### config.mk
export PLATFORM = asap7
export DESIGN_NAME = fifo_wptr_full
export DESIGN_NICKNAME = d
export VERILOG_FILES = /design/src/rtl/fifo_pkg.sv /design/src/rtl/fifo_sync_2ff.sv /design/src/rtl/fifo_wptr_full.sv
export SDC_FILE = /design/constraint.sdc
export NUM_CORES = 1
export LEC_CHECK = 0
export BUFFER_PORTS_ARGS = -buffer_cell BUFx4_ASAP7_75t_R
export CELL_PAD_IN_SITES_DETAIL_PLACEMENT = 1
export CELL_PAD_IN_SITES_GLOBAL_PLACEMENT = 1
export CORE_MARGIN = 0.75
export CORE_UTILIZATION = 30
export CORNER = TC
export CTS_CLUSTER_DIAMETER = 50
export CTS_CLUSTER_SIZE = 20
export DETAILED_ROUTE_END_ITERATION = 7
export HOLD_SLACK_MARGIN = 8.0
export PLACE_DENSITY_LB_ADDON = 0.2
export SLEW_MARGIN = 20
export SYNTH_ARGS = -nofsm -noshare
export SYNTH_HDL_FRONTEND = slang
export SYNTH_HIERARCHICAL = 1
export SYNTH_MINIMUM_KEEP_SIZE = 0
export SYNTH_SLANG_ARGS = --single-unit
### constraint.sdc
# times in ps, capacitances in fF
create_clock -name w_clk -period 350 [get_ports w_clk]
set_clock_uncertainty 5 [all_clocks]
set_input_delay 0 -clock w_clk [delete_from_list [all_inputs] [get_ports w_clk]]
set_output_delay 0 -clock w_clk [all_outputs]
set_load 2 [all_outputs]
### src/rtl/fifo_pkg.sv
// Shared helpers for the asynchronous FIFO pointer controllers: Gray/binary
// conversion and the pointer-width convention (pointers are one bit wider than addresses).
package fifo_pkg;

    localparam int DEFAULT_ADDR_SIZE = 4;

    function automatic int ptr_width(input int addr_size);
        return addr_size + 1;
    endfunction

    // Both conversions operate on zero-extended values.
    // Any pointer width up to 32 bits is handled by casting at the call site.
    function automatic logic [31:0] bin2gray(input logic [31:0] b);
        return (b >> 1) ^ b;
    endfunction

    function automatic logic [31:0] gray2bin(input logic [31:0] g);
        logic [31:0] b;
        b = '0;
        for (int i = 0; i < 32; i++) begin
            b[i] = ^(g >> i);
        end
        return b;
    endfunction

endpackage

### src/rtl/fifo_sync_2ff.sv
// Two-flop synchronizer for a Gray-coded pointer crossing into the local clock domain.
module fifo_sync_2ff #(
    parameter int WIDTH = 1
) (
    input  logic             clk,
    input  logic             rst_n,
    input  logic [WIDTH-1:0] d_i,
    output logic [WIDTH-1:0] q_o
);

    logic [WIDTH-1:0] s1_q;
    logic [WIDTH-1:0] s2_q;

    // NOTE: sequential state uses non-blocking assignments so stage 2 samples the old stage 1.
    always_ff @(posedge clk or negedge rst_n) begin
        if (!rst_n) begin
            s1_q <= '0;
            s2_q <= '0;
        end else begin
            s1_q <= d_i;
            s2_q <= s1_q;
        end
    end

    assign q_o = s2_q;

endmodule

### src/rtl/fifo_wptr_full.sv
// Write-domain pointer and full-flag controller for the asynchronous FIFO.
// Define FIFO_AFULL_EN to add the registered w_almost_full output.
module fifo_wptr_full
    import fifo_pkg::*;
#(
    parameter int ADDR_SIZE   = DEFAULT_ADDR_SIZE
`ifdef FIFO_AFULL_EN
   ,parameter int AFULL_LEVEL = 12
`endif
) (
    input  logic                 w_clk,
    input  logic                 w_rst_n,
    input  logic                 w_inc,
    input  logic [ADDR_SIZE:0]   r_ptr,
    output logic [ADDR_SIZE-1:0] w_addr,
    output logic [ADDR_SIZE:0]   w_ptr,
    output logic                 w_full,
    output logic [ADDR_SIZE:0]   w_count,
    output logic                 w_overflow
`ifdef FIFO_AFULL_EN
   ,output logic                 w_almost_full
`endif
);

    localparam int PTR_W = ptr_width(ADDR_SIZE);
    localparam int MSB   = PTR_W - 1;

    logic [MSB:0] wq2_rptr;
    logic [MSB:0] w_bin_q,   w_bin_d;
    logic [MSB:0] w_ptr_q,   w_ptr_d;
    logic [MSB:0] w_count_q, w_count_d;
    logic         w_full_q,  w_full_d;
    logic         w_overflow_q;
    logic         accept;
    logic [MSB:0] rq_bin;

    fifo_sync_2ff #(.WIDTH(PTR_W)) u_rptr_sync (
        .clk   (w_clk),
        .rst_n (w_rst_n),
        .d_i   (r_ptr),
        .q_o   (wq2_rptr)
    );

    // NOTE: every combinational output gets a default first, so no path can infer a latch.
    always_comb begin
        accept    = w_inc && !w_full_q;
        w_bin_d   = w_bin_q + PTR_W'(accept);
        w_ptr_d   = PTR_W'(bin2gray(32'(w_bin_d)));
        rq_bin    = PTR_W'(gray2bin(32'(wq2_rptr)));
        // Full when the write pointer is one lap ahead of the read pointer.
        // In Gray code that is the top two bits inverted, rest equal.
        w_full_d  = (w_ptr_d == {~wq2_rptr[MSB:MSB-1], wq2_rptr[MSB-2:0]});
        w_count_d = w_bin_d - rq_bin;
    end

    always_ff @(posedge w_clk or negedge w_rst_n) begin
        if (!w_rst_n) begin
            w_bin_q      <= '0;
            w_ptr_q      <= '0;
            w_full_q     <= 1'b0;
            w_count_q    <= '0;
            w_overflow_q <= 1'b0;
        end else begin
            w_bin_q      <= w_bin_d;
            w_ptr_q      <= w_ptr_d;
            w_full_q     <= w_full_d;
            w_count_q    <= w_count_d;
            w_overflow_q <= w_inc && w_full_q;
        end
    end

`ifdef FIFO_AFULL_EN
    localparam logic [MSB:0] AFULL_THR = PTR_W'(AFULL_LEVEL);

    logic w_afull_q;

    always_ff @(posedge w_clk or negedge w_rst_n) begin
        if (!w_rst_n) begin
            w_afull_q <= 1'b0;
        end else begin
            w_afull_q <= (w_count_d >= AFULL_THR);
        end
    end

    assign w_almost_full = w_afull_q;
`endif

    assign w_addr     = w_bin_q[ADDR_SIZE-1:0];
    assign w_ptr      = w_ptr_q;
    assign w_full     = w_full_q;
    assign w_count    = w_count_q;
    assign w_overflow = w_overflow_q;

endmodule

### asap7_excerpts/config.mk
# Some lines of asap7/config.mk
# A value set with ?= is a default, which the design's own settings replace.
export DONT_USE_CELLS          = *x1p*_ASAP7* *xp*_ASAP7*
export DONT_USE_CELLS          += SDF* ICG*
export MIN_ROUTING_LAYER       ?= M2
export MIN_CLK_ROUTING_LAYER   ?= M4
export MAX_ROUTING_LAYER       ?= M7
### asap7_excerpts/tech.lef
# Some lines of asap7/lef/asap7_tech_1x_201209.lef
LAYER M1
  TYPE ROUTING ;
  DIRECTION VERTICAL ;
  PITCH 0.036 ;
  WIDTH 0.018 ;
END M1
LAYER M2
  TYPE ROUTING ;
  DIRECTION HORIZONTAL ;
  WIDTH 0.018 ;
  PITCH 0.045 0.036 ;
END M2
LAYER M3
  TYPE ROUTING ;
  DIRECTION VERTICAL ;
  PITCH 0.036 ;
  WIDTH 0.018 ;
END M3
LAYER M4
  TYPE ROUTING ;
  DIRECTION HORIZONTAL ;
  PITCH 0.048 ;
  WIDTH 0.024 ;
END M4
LAYER M5
  TYPE ROUTING ;
  DIRECTION VERTICAL ;
  PITCH 0.048 ;
  WIDTH 0.024 ;
END M5
LAYER M6
  TYPE ROUTING ;
  DIRECTION HORIZONTAL ;
  PITCH 0.064 ;
  WIDTH 0.032 ;
END M6
LAYER M7
  TYPE ROUTING ;
  DIRECTION VERTICAL ;
  PITCH 0.064 ;
  WIDTH 0.032 ;
  TYPE ROUTING ;
  DIRECTION VERTICAL ;
END M7
# Some lines of asap7/lef/asap7sc7p5t_28_R_1x_220121a.lef
SITE asap7sc7p5t
  CLASS CORE ;
  SIZE 0.054 BY 0.270 ;
END asap7sc7p5t
### asap7_excerpts/setRC.tcl
# Some lines of asap7/setRC.tcl
# Resistance in kohm and capacitance in fF, per um of wire. Final timing uses extracted values instead.
set_layer_rc -layer M2 -resistance 4.62311E-02 -capacitance 1.84542E-01
set_layer_rc -layer M3 -resistance 3.63251E-02 -capacitance 1.53955E-01
set_layer_rc -layer M4 -resistance 2.03083E-02 -capacitance 1.89434E-01
set_layer_rc -layer M5 -resistance 1.93005E-02 -capacitance 1.71593E-01
set_layer_rc -layer M6 -resistance 1.18619E-02 -capacitance 1.76146E-01
set_layer_rc -layer M7 -resistance 1.25311E-02 -capacitance 1.47030E-01
set_wire_rc -signal -resistance 3.23151E-02 -capacitance 1.73323E-01
set_wire_rc -clock -resistance 5.13971E-02 -capacitance 1.44549E-01
### asap7_excerpts/cells.lib
/* An excerpt, not the whole library; the values are those that the flow read. It holds, for a
   selection of cell families, the type with the most total area after synthesis of run 1. Some
   cells of the worst setup path after synthesis of run 1 are included. Some of that path's arcs
   have their delay table, with only the index points near the path's slews and loads. Where several
   tables fit an arc's edges, the slowest sets its delay; tables that set no delay on this path are
   left out. All files have the units and conditions of the first. Everything else is left out. */
/* asap7/lib/NLDM/asap7sc7p5t_INVBUF_RVT_TT_nldm_220122.lib.gz */
library (asap7sc7p5t_INVBUF_RVT_TT_nldm_211120) {
  delay_model : table_lookup;
  capacitive_load_unit (1,ff);
  leakage_power_unit : "1pW";
  time_unit : "1ps";
  voltage_unit : "1V";
  nom_temperature : 25;
  nom_voltage : 0.7;
  operating_conditions (PVT_0P7V_25C) {
    process : 1;
    temperature : 25;
    voltage : 0.7;
  }
  lu_table_template (delay_template_7x7_x1) {
    variable_1 : input_net_transition;
    variable_2 : total_output_net_capacitance;
  }
  cell (INVx1_ASAP7_75t_R) {
    area : 0.04374;
    leakage_power () {
      value : 51.1588;
    }
    pin (Y) {
      direction : output;
      function : "!A";
      max_capacitance : 46.08;
    }
    pin (A) {
      direction : input;
      capacitance : 0.619928;
    }
  }
  cell (INVx3_ASAP7_75t_R) {
    area : 0.0729;
    pin (Y) {
      direction : output;
      function : "!A";
      max_capacitance : 92.16;
      timing () {
        related_pin : "A";
        timing_sense : negative_unate;
        timing_type : combinational;
        cell_rise (delay_template_7x7_x1) {
          index_1 ("10, 20, 40");
          index_2 ("1.44, 2.88");
          values ( \
            "7.34111, 9.49277", \
            "9.74644, 12.6132", \
            "12.9711, 17.0825" \
          );
        }
      }
    }
    pin (A) {
      direction : input;
      capacitance : 1.76686;
    }
  }
}
/* asap7/lib/NLDM/asap7sc7p5t_SEQ_RVT_TT_nldm_220123.lib */
library (asap7sc7p5t_SEQ_RVT_TT_nldm_220123) {
  lu_table_template (delay_template_7x7) {
    variable_1 : input_net_transition;
    variable_2 : total_output_net_capacitance;
  }
  cell (DFFASRHQNx1_ASAP7_75t_R) {
    area : 0.37908;
    leakage_power () {
      value : 288.555;
    }
    pin (QN) {
      direction : output;
      function : "IQN";
      max_capacitance : 46.08;
      timing () {
        related_pin : "CLK";
        timing_sense : non_unate;
        timing_type : rising_edge;
        cell_fall (delay_template_7x7) {
          index_1 ("5, 10");
          index_2 ("1.44, 2.88");
          values ( \
            "58.133, 67.2161", \
            "59.8579, 68.9454" \
          );
        }
      }
    }
    pin (CLK) {
      direction : input;
      capacitance : 0.462899;
    }
    pin (D) {
      direction : input;
      capacitance : 0.561679;
    }
    pin (RESETN) {
      direction : input;
      capacitance : 0.73979;
    }
    pin (SETN) {
      direction : input;
      capacitance : 1.07945;
    }
    ff (IQN,IQNN) {
      clear : "!SETN";
      clocked_on : "CLK";
      next_state : "!D";
      preset : "!RESETN";
    }
  }
}
/* asap7/lib/NLDM/asap7sc7p5t_SIMPLE_RVT_TT_nldm_211120.lib.gz */
library (asap7sc7p5t_SIMPLE_RVT_TT_nldm_211120) {
  lu_table_template (delay_template_7x7_x1) {
    variable_1 : input_net_transition;
    variable_2 : total_output_net_capacitance;
  }
  cell (AND2x2_ASAP7_75t_R) {
    area : 0.08748;
    leakage_power () {
      value : 149.786;
    }
    pin (Y) {
      direction : output;
      function : "(A * B)";
      max_capacitance : 92.16;
      timing () {
        related_pin : "B";
        timing_sense : positive_unate;
        timing_type : combinational;
        cell_fall (delay_template_7x7_x1) {
          index_1 ("10, 20");
          index_2 ("1.44, 2.88");
          values ( \
            "20.6979, 23.8095", \
            "24.3725, 27.4639" \
          );
        }
      }
    }
    pin (A) {
      direction : input;
      capacitance : 0.483326;
    }
    pin (B) {
      direction : input;
      capacitance : 0.526322;
    }
  }
  cell (FAx1_ASAP7_75t_R) {
    area : 0.20412;
    pin (CON) {
      direction : output;
      function : "(!A * !B) + (!A * !CI) + (!B * !CI)";
      max_capacitance : 46.08;
      timing () {
        related_pin : "CI";
        timing_sense : negative_unate;
        timing_type : combinational;
        when : "(A * !B)";
        cell_fall (delay_template_7x7_x1) {
          index_1 ("20, 40, 80");
          index_2 ("0.72, 1.44");
          values ( \
            "18.8853, 23.1991", \
            "24.4416, 29.6789", \
            "31.9266, 38.7484" \
          );
        }
      }
    }
    pin (SN) {
      direction : output;
      function : "(A * B * !CI) + (A * !B * CI) + (!A * B * CI) + (!A * !B * !CI)";
      max_capacitance : 46.08;
    }
    pin (A) {
      direction : input;
      capacitance : 1.82696;
    }
    pin (B) {
      direction : input;
      capacitance : 1.99671;
    }
    pin (CI) {
      direction : input;
      capacitance : 1.49446;
    }
  }
  cell (XNOR2x2_ASAP7_75t_R) {
    area : 0.16038;
    leakage_power () {
      value : 236.537;
    }
    pin (Y) {
      direction : output;
      function : "(A * B) + (!A * !B)";
      max_capacitance : 92.16;
    }
    pin (A) {
      direction : input;
      capacitance : 0.972655;
    }
    pin (B) {
      direction : input;
      capacitance : 0.940348;
    }
  }
  cell (XOR2x2_ASAP7_75t_R) {
    area : 0.16038;
    pin (Y) {
      direction : output;
      function : "(A * !B) + (!A * B)";
      max_capacitance : 92.16;
      timing () {
        related_pin : "B";
        timing_sense : negative_unate;
        timing_type : combinational;
        when : "A";
        cell_rise (delay_template_7x7_x1) {
          index_1 ("10, 20");
          index_2 ("1.44, 2.88");
          values ( \
            "34.2749, 38.0655", \
            "37.7394, 41.5295" \
          );
        }
      }
    }
    pin (A) {
      direction : input;
      capacitance : 0.920837;
    }
    pin (B) {
      direction : input;
      capacitance : 0.972031;
    }
  }
}
# Cells and area after synthesis of run 1, for the excerpt's cell types
# cell_type count area_um2
set synth_cell_usage {}
lappend synth_cell_usage {DFFASRHQNx1 26 9.856}
lappend synth_cell_usage {XNOR2x2 14 2.245}
lappend synth_cell_usage {INVx1 21 0.919}
lappend synth_cell_usage {XOR2x2 5 0.802}
lappend synth_cell_usage {INVx3 10 0.729}
lappend synth_cell_usage {AND2x2 6 0.525}
lappend synth_cell_usage {FAx1 2 0.408}
lappend synth_cell_usage {{types not in the excerpt (11)} 14 1.604}
lappend synth_cell_usage {total 98 17.088}

# Slew, load and delay along the worst setup path after synthesis of run 1
# No wires, ideal clock.
dict set report synth_launch {
  path_kind {register -> register}
  launch_clk_at_ps 0.0
}
# cell_type arc edge_in_out input_slew_ps fanout load_fF cell_delay_ps
set synth_path_arcs {}
lappend synth_path_arcs {DFFASRHQNx1 CLK->QN rise->fall 0.0 1 1.77 58.5}
lappend synth_path_arcs {INVx3 A->Y fall->rise 30.1 2 1.81 12.3}
lappend synth_path_arcs {XNOR2x2 A->Y rise->fall 13.5 5 3.28 41.0}
lappend synth_path_arcs {XNOR2x2 B->Y fall->fall 18.2 2 1.58 29.7}
lappend synth_path_arcs {XOR2x2 B->Y fall->rise 12.5 2 2.80 38.7}
lappend synth_path_arcs {XOR2x2 B->Y rise->fall 18.4 2 1.36 29.4}
lappend synth_path_arcs {AND2x2 B->Y fall->fall 11.7 1 2.00 22.5}
lappend synth_path_arcs {FAx1 B->CON fall->rise 11.8 3 2.45 36.5}
lappend synth_path_arcs {FAx1 CI->CON rise->fall 62.0 1 0.92 30.3}
lappend synth_path_arcs {XOR2x2 A->Y fall->rise 36.2 1 0.94 39.9}
lappend synth_path_arcs {XNOR2x2 B->Y rise->fall 11.1 1 0.56 33.7}
dict set report synth_capture {
  t_arrival_ps 372.4
  required_ps 336.4
  slack_ps -36.0
}

==> results of run 1 <==
## critical path, stage by stage (launching register included)
cell	delay (ps)
DFFASRHQNx1	72
INVx3	12
XNOR2x2	37
XNOR2x2	28
XOR2x2	36
XOR2x2	29
AND2x4	20
FAx1	39
FAx1	30
XOR2x2	34
XNOR2x2	28
## cell usage after synthesis
master	n	area, um2
INVx1	21	0.919
OR3x1	1	0.0875
NOR2x1	1	0.0875
AND5x1	1	0.117
OA211x2	1	0.117
INVx3	10	0.729
TIEHIx1	2	0.0875
AND2x2	6	0.525
XNOR2x2	14	2.25
OAI21x1	1	0.117
AO221x1	2	0.292
NAND2x1	1	0.0875
OR4x2	1	0.117
FAx1	2	0.408
DFFASRHQNx1	26	9.86
XNOR2x1	2	0.350
XOR2x2	5	0.802
NAND2x2	1	0.146
## metrics by stage
| step | utilization, % | power (mW) | TNS, ps | setup WS, ps | cell area, um2 |
|---|---|---|---|---|---|
| global route | 45.7 | 0.455 | -118 | -45.0 | 25.0 |
| global placement | 41.4 | 0.388 | -46.7 | -23.5 | 22.6 |
| finish | 45.7 | 0.435 | -74.6 | -32.6 | 25.0 |
| detailed placement | 41.4 | 0.392 | -65.8 | -30.1 | 22.6 |
| floorplan | - | 0.321 | -61.4 | -30.8 | 18.2 |
| CTS | 45.6 | 0.439 | -72.3 | -33.4 | 24.9 |
## layout make-up
class	count	area [um2]	area share (%)
tap	54	1.57	6.30
clock buffer	4	0.394	1.57
sequential	26	9.86	39.4
multi-input combinational	39	5.55	22.2
inverter	31	1.65	6.59
tie	26	1.14	4.55
timing repair buffer	56	4.84	19.4
## what timing repair did
action / in CTS / in global routing
resized for setup: 0 / 0
endpoints found under the hold margin: 36 / 1
hold buffers: 26 / 1
pin swaps: 0 / 2
setup endpoints to repair: 3 / 3
cloned: 0 / 0
## flip-flops by register name, indices dropped and copies added, names as in the netlist
name and count:
w_ptr 4, w_bin_q 5, u_rptr_sync/q_o 5, u_rptr_sync/s1_q 5
w_count 5, w_overflow 1, w_full 1
## worst min-delay path by stage
stage                   from             endpoint  cells after the start
global route        r_ptr[0]  u_rptr_sync/s1_q[0]                      5
finish              r_ptr[1]  u_rptr_sync/s1_q[1]                      5
CTS                  w_rst_n           w_bin_q[0]                      4
global placement    r_ptr[1]  u_rptr_sync/s1_q[1]                      1
floorplan            w_rst_n   u_rptr_sync/q_o[0]                      0
detailed placement  r_ptr[3]  u_rptr_sync/s1_q[3]                      1
## placed cells by master, fill, tap and decap left out, types with 2 or more instances in the layout
cell          n
INVx3        10
BUFx4        23
BUFx2        30
AO221x1       2
TIEHIx1      26
BUFx3         6
XNOR2x1       2
XOR2x2        5
DFFASRHQNx1  26
FAx1          2
INVx1        21
AND2x2        5
XNOR2x2      14
## logic make-up after synthesis
family / count (synthesis) / synth area share (%)
compound gates: 4 / 3.07
buf+inv: 31 / 9.64
xor+xnor: 21 / 19.9
other cells: 2 / 0.512
flops: 26 / 57.7
simple gates: 12 / 6.83
fa+ha+maj: 2 / 2.39
## layer usage
layer	track usage, %	vias to the layer above
M6	0	0
M3	11.6	34
M2	8.33	545
M5	1.64	0
M7	0	-
M1	-	410
M4	1.20	12
## power groups by stage
stage | clock, mW | sequential, mW | combinational, mW
3_3_place_gp | 0 | 0.145 | 0.243
2_1_floorplan | 0 | 0.143 | 0.178
6_report | 0.0445 | 0.142 | 0.249
5_1_grt | 0.0487 | 0.145 | 0.262
4_1_cts | 0.0455 | 0.143 | 0.251
3_5_place_dp | 0 | 0.146 | 0.246
==> metrics.sh, run 1 <==
CRITICALPATHCATEGORY='flip-flop to flip-flop'
SETUP.WORST_PATH.END='w_count[3]'
ANTENNA_CELL_COUNT=0
SYNTHTOLAYOUTAREAGROWTH_PCT=46.3
MAXUSEDROUTINGLAYER='M5'
STDCELL_COUNT=236
REGTOREGSETUPSLACK_PS=-33
DETAILED_PLACE_HPWL_UM=208
GLOBALROUTEOVERFLOWTOTAL=0
CLOCK_TREE.BUFFER_DEPTH=2
FP-ROW-COUNT=27
POWER_FRAC_SEQ_PCT=32.7
PORT-BUFFER-COUNT=23
VIOLATIONS='setup timing'
DRC_MARKER_COUNT_FROM_THE_FIRST_DETAILED_ROUTE_ITERATION=26
WORST-SLEW-PIN-TRANSITION_PS=110
INITIAL_UTILIZATION_PCT=31.2
SWITCHING_SHARE_PCT=34.0
GRT_SETUP_UNREPAIRED='true'
WORSTHOLDPATHTYPE='primary input to flip-flop'
DRT-PASS1-ITER-COUNT=3
FIN_HOLD_WS_PS=12.0
STARTPOINT='u_rptr_sync/q_o[4]'
DIE_W_UM=9.05
CLK_LATENCY_PS=50
WORST_SLACK_PS=-32.6
CRITPATHMAXFANOUT=3
VIAS_IN_THE_FIRST_GLOBAL_ROUTE=1108
POWER.SHARE.COMBINATIONAL_PCT=57.1
CTS_ROOT_BUF='BUFx2'
PLACE.GP.CONGESTION=0.507
CTS.HTREE.LEVELS=1
POWER_DENSITY_nW_PER_UM2=17400
TIMING.FINAL.CRIT_SHARE_PCT=109
PINT_mW=0.288
START_KIND='flip-flop'
TIMING.CRITICAL_PATH.TO_TYPE='flip-flop'
MIN_PERIOD_PS=383
FILL_CELLS=355
DIE_HEIGHT_UM=9.05
POWER_FRAC_CLOCK_PCT=10.2
POST_SYNTH_NUM_CELL_TYPES=18
WIRELENGTH_M2_UM=90
M4_WIRELENGTH_UM=13
GRT_START_MAX_NET_PINS=27
M3_WIRELENGTH_UM=162
SYNTH_CELLS=98
DRV_SLEW=0
FINALWIRELENGTH_UM=277
DRT.ANTENNA.VIOLATING_NETS=0
SYNTH_AREA_UM2=17.1
OUTCOME='complete, but fails checks'
TRITONCTS_CLOCK_TREE='built'
MAXCAPVIOLATIONS=0
YS_SEQ_ELEMENTS=26
GRT_PASS1_WL_UM=475
YOSYS_WARNINGS=33
NET-SWITCHING-POWER_mW=0.148
CTS-BUFFERS-INSERTED=3
POST_SYNTH.CELL_AREA_AVG_UM2=0.174
GRT_USE_TOTAL_PCT=4.75
DRT_DRC_VIOLATIONS_LEFT=0
R2R-START='u_rptr_sync/q_o[4]'
P_LEAK_nW=15.9
TIMING_HOLD_VIOLATIONS_FINAL=0
DESIGN.DIE.AREA_UM2=81.8
VIA_DENSITY=4.24
TIMING.FINAL.SETUP_VIOLATIONS=3
R2R.WORST_PATH.CELLS=10
WORST_SLEW_MARGIN_REL_PCT=65.8
FINAL_LAYOUT_SIZE_SUFFIX_GT1_SHARE_PCT=53.8
WORST-ENDPOINT-ARRIVAL_PS=418
NUMPLACEDINSTANCES=205
FMAX_MHz=2610
ROUTED_WIRE_LENGTH_PER_INSTANCE_UM=1.17
NUMCLOCKSINKS=26
REQUIRED_PS=385
POST_CTS_SETUP_BUFFER_COUNT=0
SEQ_AREA_FRAC_SYNTH_PCT=57.7
PEAKVDDDROP_mV=2.86
VIAS=1001
DESIGN.PORTCOUNT=24
LAYOUT.NETS=193
R2R_END='w_count[3]'
CORE_AREA_UM2=54.7
CLKTRANSATPATHREGS_PS=44
Power figures use the tool's default switching activity.
==> run 2, diff against run 1 <==
--- a/config.mk
+++ b/config.mk
@@ -15,7 +15,7 @@
 export CTS_CLUSTER_SIZE = 20
 export DETAILED_ROUTE_END_ITERATION = 7
 export HOLD_SLACK_MARGIN = 8.0
-export PLACE_DENSITY_LB_ADDON = 0.2
+export PLACE_DENSITY = 0.62
 export SLEW_MARGIN = 20
 export SYNTH_ARGS = -nofsm -noshare
 export SYNTH_HDL_FRONTEND = slang
==> metrics.sh, run 2 (synthesized netlist as in run 1, its figures left out) <==
OUTCOME='complete, but fails checks'
VIOLATIONS='setup timing'
WORST_PATH_DOMINANT_CELL_FAMILY='XOR/XNOR gates'
CRIT_PATH_MAX_INCR_DELAY_PS=72
FP-ROW-COUNT=27
MIN_PERIOD_PS=382
INITIAL_UTILIZATION_PCT=31.2
P_LEAK_nW=16.0
PATH_DEPTH=10
CTS.HTREE.LEVELS=1
FINALWIRELENGTH_UM=253
DESIGN.PORTCOUNT=24
WORST-ENDPOINT-ARRIVAL_PS=417
DESIGN.DIE.AREA_UM2=81.8
FINAL_DESIGN_AREA_NO_FILL_UM2=25.1
PEAKVDDDROP_mV=3.01
CRITICAL_PATH_BUF_INV_COUNT=1
VIA_DENSITY=4.27
WORST_SLACK_PS=-32.4
DRC_MARKER_COUNT_FROM_THE_FIRST_DETAILED_ROUTE_ITERATION=12
SETUP.WORST_PATH.END='w_count[3]'
GRT_SETUP_UNREPAIRED='true'
R2R.WORST_PATH.CELLS=10
MAXCAPVIOLATIONS=0
CTS-BUFFERS-INSERTED=3
ROUTED_WIRE_LENGTH_PER_INSTANCE_UM=1.07
CRITICALPATHCATEGORY='flip-flop to flip-flop'
DRT_DRC_VIOLATIONS_LEFT=0
GLOBALROUTEOVERFLOWTOTAL=0
START_KIND='flip-flop'
TIMING_HOLD_VIOLATIONS_FINAL=0
POWER_DENSITY_nW_PER_UM2=17200
REGTOREGSETUPSLACK_PS=-32
TIMING.CRITICAL_PATH.SLOWEST_STAGE_CELL='DFFASRHQNx1'
REQUIRED_PS=384
TIMING.FINAL.SETUP_VIOLATIONS=3
STARTPOINT='u_rptr_sync/q_o[4]'
PLACEDINSTANCEAREA_UM2=22.6
ANTENNA_CELL_COUNT=0
WORST_SLEW_MARGIN_REL_PCT=65.8
DETAILED_PLACE_HPWL_UM=195
GRT_PASS1_WL_UM=453
TIMING.CRITICAL_PATH.TO_TYPE='flip-flop'
CLKTRANSATPATHREGS_PS=42
DRV_SLEW=0
FILL_CELLS=347
LAYOUT.NETS=194
R2R_END='w_count[3]'
SYNTHTOLAYOUTAREAGROWTH_PCT=46.8
TRITONCTS_CLOCK_TREE='built'
FINAL_LAYOUT_SIZE_SUFFIX_GT1_SHARE_PCT=54.1
R2R-START='u_rptr_sync/q_o[4]'
MOST-COMMON-LAYOUT-CELLS='BUFx2, DFFASRHQNx1, TIEHIx1'
DIE_HEIGHT_UM=9.05
CTS_ROOT_BUF='BUFx2'
CORE_AREA_UM2=54.7
GRT_USE_TOTAL_PCT=4.49
CLK_LATENCY_PS=50
GRT_START_MAX_NET_PINS=27
TIMING.FINAL.CRIT_SHARE_PCT=109
FMAX_MHz=2620
CLOCK_TREE.BUFFER_DEPTH=2
VIAS_IN_THE_FIRST_GLOBAL_ROUTE=1084
WORST-SLEW-PIN-TRANSITION_PS=109
FIN_TNS_SETUP_PS=-64.2
DRT.ANTENNA.VIOLATING_NETS=0
PORT-BUFFER-COUNT=23
VIAS=1011
PLACE.GP.CONGESTION=0.496
TIMING.CRITICAL_PATH.CELLS='INVx3 > XNOR2x2 > XNOR2x2 > XOR2x2 > XOR2x2 > AND2x4 > FAx1 > FAx1 > XOR2x2 > XNOR2x2'
WORSTHOLDPATHTYPE='primary input to flip-flop'
CRITPATHMAXFANOUT=3
DRT-PASS1-ITER-COUNT=2
LAYOUT_COMMONEST_CELL='BUFx2'
DIE_W_UM=9.05
NUMCLOCKSINKS=26
[run 2: cell count changes in the layout (fill, tap and decap cells not counted)]
cell | previous run | this run
BUFx3 | 6 | 7
[run 2: final cells by class]
type	instances	area [um2]	area share, %
Timing Repair Buffer	57	4.93	19.6
Inverter	31	1.65	6.57
Tap cell	54	1.57	6.28
Sequential cell	26	9.86	39.3
Tie cell	26	1.14	4.53
Clock buffer	4	0.394	1.57
Multi-Input combinational cell	39	5.55	22.1
[run 2: repair_timing]
action	in CTS	in global routing
hold buffers	27	0
pin swaps	5	3
setup buffers	2	0
endpoints found under the hold margin	36	0
gates resized for setup	0	0
endpoints found under the setup margin	3	3
[run 2: worst reg2reg max path: stages, from the launching register on]
cell and delay [ps]:
DFFASRHQNx1 72, INVx3 12, XNOR2x2 37, XNOR2x2 28, XOR2x2 35, XOR2x2 30
AND2x4 20, FAx1 36, FAx1 32, XOR2x2 35, XNOR2x2 28
[run 2: how the worst min path moves through the flow]
stage	startpoint	to	slack (ps)	depth (start not counted)
floorplan	w_rst_n	u_rptr_sync/q_o[0]	-26	0
global placement	r_ptr[4]	u_rptr_sync/s1_q[4]	8	1
detailed placement	r_ptr[0]	u_rptr_sync/s1_q[0]	8	1
CTS	r_ptr[2]	u_rptr_sync/s1_q[2]	10	5
global route	r_ptr[1]	u_rptr_sync/s1_q[1]	8	5
finish	r_ptr[1]	u_rptr_sync/s1_q[1]	12	5
[run 2: stage by stage]
step                hold WS, ps  utilization (%)  std cells  power, mW  setup WS, ps
global placement           7.60             41.2        204      0.386         -27.9
detailed placement         7.55             41.2        204      0.389         -32.6
finish                     12.2             45.9        237      0.433         -32.4
global route               8.35             45.9        237      0.452         -44.9
floorplan                 -26.2                -        122      0.321         -30.8
CTS                        10.1             45.9        237      0.438         -33.4
[run 2: layer usage]
metal	track usage [%]	vias to the layer above	wire [um]	part of all wire [%]
M7	0	-	0	0
M6	0	0	0	0
M5	1.91	0	11	4.3
M4	1.67	12	16	6.3
M3	9.85	38	136	54
M2	8.37	550	90	36
M1	-	411	-	-
[run 2: power breakdown]
part	leakage, nW	total, mW	internal (mW)	switching, mW
clock	0.443	0.0438	0.0185	0.0254
combinational	11.0	0.247	0.145	0.102
sequential	4.62	0.142	0.124	0.0179
==> run 3, diff against run 2 <==
--- a/config.mk
+++ b/config.mk
@@ -9,13 +9,13 @@
 export CELL_PAD_IN_SITES_DETAIL_PLACEMENT = 1
 export CELL_PAD_IN_SITES_GLOBAL_PLACEMENT = 1
 export CORE_MARGIN = 0.75
-export CORE_UTILIZATION = 30
+export CORE_UTILIZATION = 41
 export CORNER = TC
 export CTS_CLUSTER_DIAMETER = 50
 export CTS_CLUSTER_SIZE = 20
 export DETAILED_ROUTE_END_ITERATION = 7
 export HOLD_SLACK_MARGIN = 8.0
-export PLACE_DENSITY = 0.62
+export PLACE_DENSITY = 0.78
 export SLEW_MARGIN = 20
 export SYNTH_ARGS = -nofsm -noshare
 export SYNTH_HDL_FRONTEND = slang
==> metrics.sh, run 3 (synthesized netlist as in run 1, its figures left out) <==
TIMING.CRITICAL_PATH.TO_TYPE='flip-flop'
DIE_HEIGHT_UM=7.96
PLACE.GP.CONGESTION=0.516
WORST_SLACK_PS=-36.6
ANTENNA_CELL_COUNT=0
CLK_LATENCY_PS=51
R2R_END='w_count[3]'
VIAS=1063
START_KIND='flip-flop'
VIA_DENSITY=4.56
HOLD_PATH_DEPTH=5
FILL_CELLS=311
CTS_ROOT_BUF='BUFx2'
MAXCAPVIOLATIONS=0
CTS_REPAIR_RESIZE_COUNT=0
HOLDCRITSTARTPOINT='r_ptr[1]'
FINALWIRELENGTH_UM=292
CTS.HTREE.LEVELS=1
TIMING.CRITICAL_PATH.SLOWEST_STAGE_CELL='DFFASRHQNx1'
FMAX_MHz=2590
VIAS_IN_THE_FIRST_GLOBAL_ROUTE=1149
CRITICALPATHCATEGORY='flip-flop to flip-flop'
CORE_AREA_UM2=39.9
MIN_PERIOD_PS=387
TRITONCTS_CLOCK_TREE='built'
INITIAL_UTILIZATION_PCT=42.8
WORST_SLEW_MARGIN_REL_PCT=65.0
SYNTHTOLAYOUTAREAGROWTH_PCT=46.9
PORT-BUFFER-COUNT=23
R2R-START='u_rptr_sync/q_o[4]'
MOST-COMMON-LAYOUT-CELLS='BUFx2, DFFASRHQNx1, TIEHIx1'
LAYOUT_COMMONEST_CELL='BUFx2'
CRITPATHMAXFANOUT=3
POST-LAYOUT-TOTAL-POWER_mW=0.433
TIMING_HOLD_VIOLATIONS_FINAL=0
VIOLATIONS='setup timing'
ROUTED_WIRE_LENGTH_PER_INSTANCE_UM=1.25
WORST-ENDPOINT-ARRIVAL_PS=423
DRT_DRC_VIOLATIONS_LEFT=0
CTS-BUFFERS-INSERTED=3
GRT_SETUP_UNREPAIRED='true'
GRT_START_MAX_NET_PINS=27
CLKTRANSATPATHREGS_PS=45
TIMING.FINAL.SETUP_VIOLATIONS=3
DIE_W_UM=7.96
FINAL_LAYOUT_SIZE_SUFFIX_GT1_SHARE_PCT=55.1
PLACEDINSTANCEAREA_UM2=22.3
GRT_PASS1_WL_UM=495
DRT.ANTENNA.VIOLATING_NETS=0
LAYOUT.NETS=198
DRV_SLEW=0
PEAKVDDDROP_mV=5.04
R2R.WORST_PATH.CELLS=10
FINAL_DESIGN_AREA_NO_FILL_UM2=25.1
CRIT_PATH_MAX_INCR_DELAY_PS=73
DRT-PASS1-ITER-COUNT=2
STDCELL_COUNT=233
REGTOREGSETUPSLACK_PS=-37
GRT_USE_TOTAL_PCT=6.50
TIMING.FINAL.CRIT_SHARE_PCT=110
WORST_PATH_DOMINANT_CELL_FAMILY='XOR/XNOR gates'
CRITICAL_PATH_BUF_INV_COUNT=1
WORST-SLEW-PIN-TRANSITION_PS=112
DESIGN.DIE.AREA_UM2=63.3
FINISH.UTILIZATION_PCT=62.9
P_LEAK_nW=16.3
CLOCK_TREE.BUFFER_DEPTH=2
NUMCLOCKSINKS=26
OUTCOME='complete, but fails checks'
TIMING.CRITICAL_PATH.CELLS='INVx3 > XNOR2x2 > XNOR2x2 > XOR2x2 > XOR2x2 > AND2x4 > FAx1 > FAx1 > XOR2x2 > XNOR2x2'
POWER_DENSITY_nW_PER_UM2=17200
FP-ROW-COUNT=23
GLOBALROUTEOVERFLOWTOTAL=0
DRC_MARKER_COUNT_FROM_THE_FIRST_DETAILED_ROUTE_ITERATION=38
DETAILED_PLACE_HPWL_UM=214
REQUIRED_PS=386
HOLD-PATH-ENDPOINT='u_rptr_sync/s1_q[1]'
DESIGN.PORTCOUNT=24
WORSTHOLDPATHTYPE='primary input to flip-flop'
NUMPLACEDINSTANCES=196
==> run 3: what timing repair did <==
action | CTS | global route
setup buffers | 4 | 2
hold buffers | 27 | 0
pin swaps | 8 | 8
hold endpoints to repair | 36 | 0
setup endpoints to repair | 3 | 3
==> run 3: stage by stage <==
step           setup WS [ps]  hold WS [ps]  setup TNS [ps]
6_report               -36.6          10.5           -74.6
5_1_grt                -49.9          8.88            -110
4_1_cts                -37.5          9.65           -81.3
2_1_floorplan          -30.8         -26.2           -61.4
3_3_place_gp           -27.5          7.56           -55.8
3_5_place_dp           -37.7          7.55           -80.8
==> run 3: report_power, final <==
group / internal [mW] / leakage, nW / total (mW) / switching (mW)
Combinational: 0.148 / 11.4 / 0.253 / 0.105
Sequential: 0.124 / 4.62 / 0.142 / 0.0185
Clock: 0.0102 / 0.281 / 0.0372 / 0.0270
==> run 3: per-layer routing <==
| metal | GRT usage, % | wire, um |
|---|---|---|
| M7 | 0 | 0 |
| M6 | 0 | 0 |
| M5 | 2.76 | 14 |
| M4 | 1.79 | 15 |
| M3 | 15.5 | 167 |
| M2 | 11.4 | 95 |
==> run 3: worst max path at each step <==
stage	from	to	cells after the start
after floorplan	u_rptr_sync/q_o[3]	w_count[3]	10
after global placement	u_rptr_sync/q_o[4]	w_count[3]	10
after detailed placement	u_rptr_sync/q_o[4]	w_count[3]	10
after CTS	u_rptr_sync/q_o[4]	w_count[3]	10
after global routing	u_rptr_sync/q_o[4]	w_count[3]	10
final	u_rptr_sync/q_o[4]	w_count[3]	10
==> run 3: cell type report <==
class                      count  area (um2)  area share [%]
inverter                      31        1.65            6.56
tie                           26        1.14            4.53
timing repair buffer          61        5.28            21.0
clock inverter                 1      0.0729           0.290
multi-input combinational     39        5.55            22.1
tap                           46        1.34            5.34
clock buffer                   3       0.219           0.871
sequential                    26        9.86            39.3
==> run 3: tightest hold or removal path, cell delays in order <==
cell and delay [ps]:
BUFx2 15, BUFx2 17, BUFx2 17, BUFx4 24
BUFx2 18
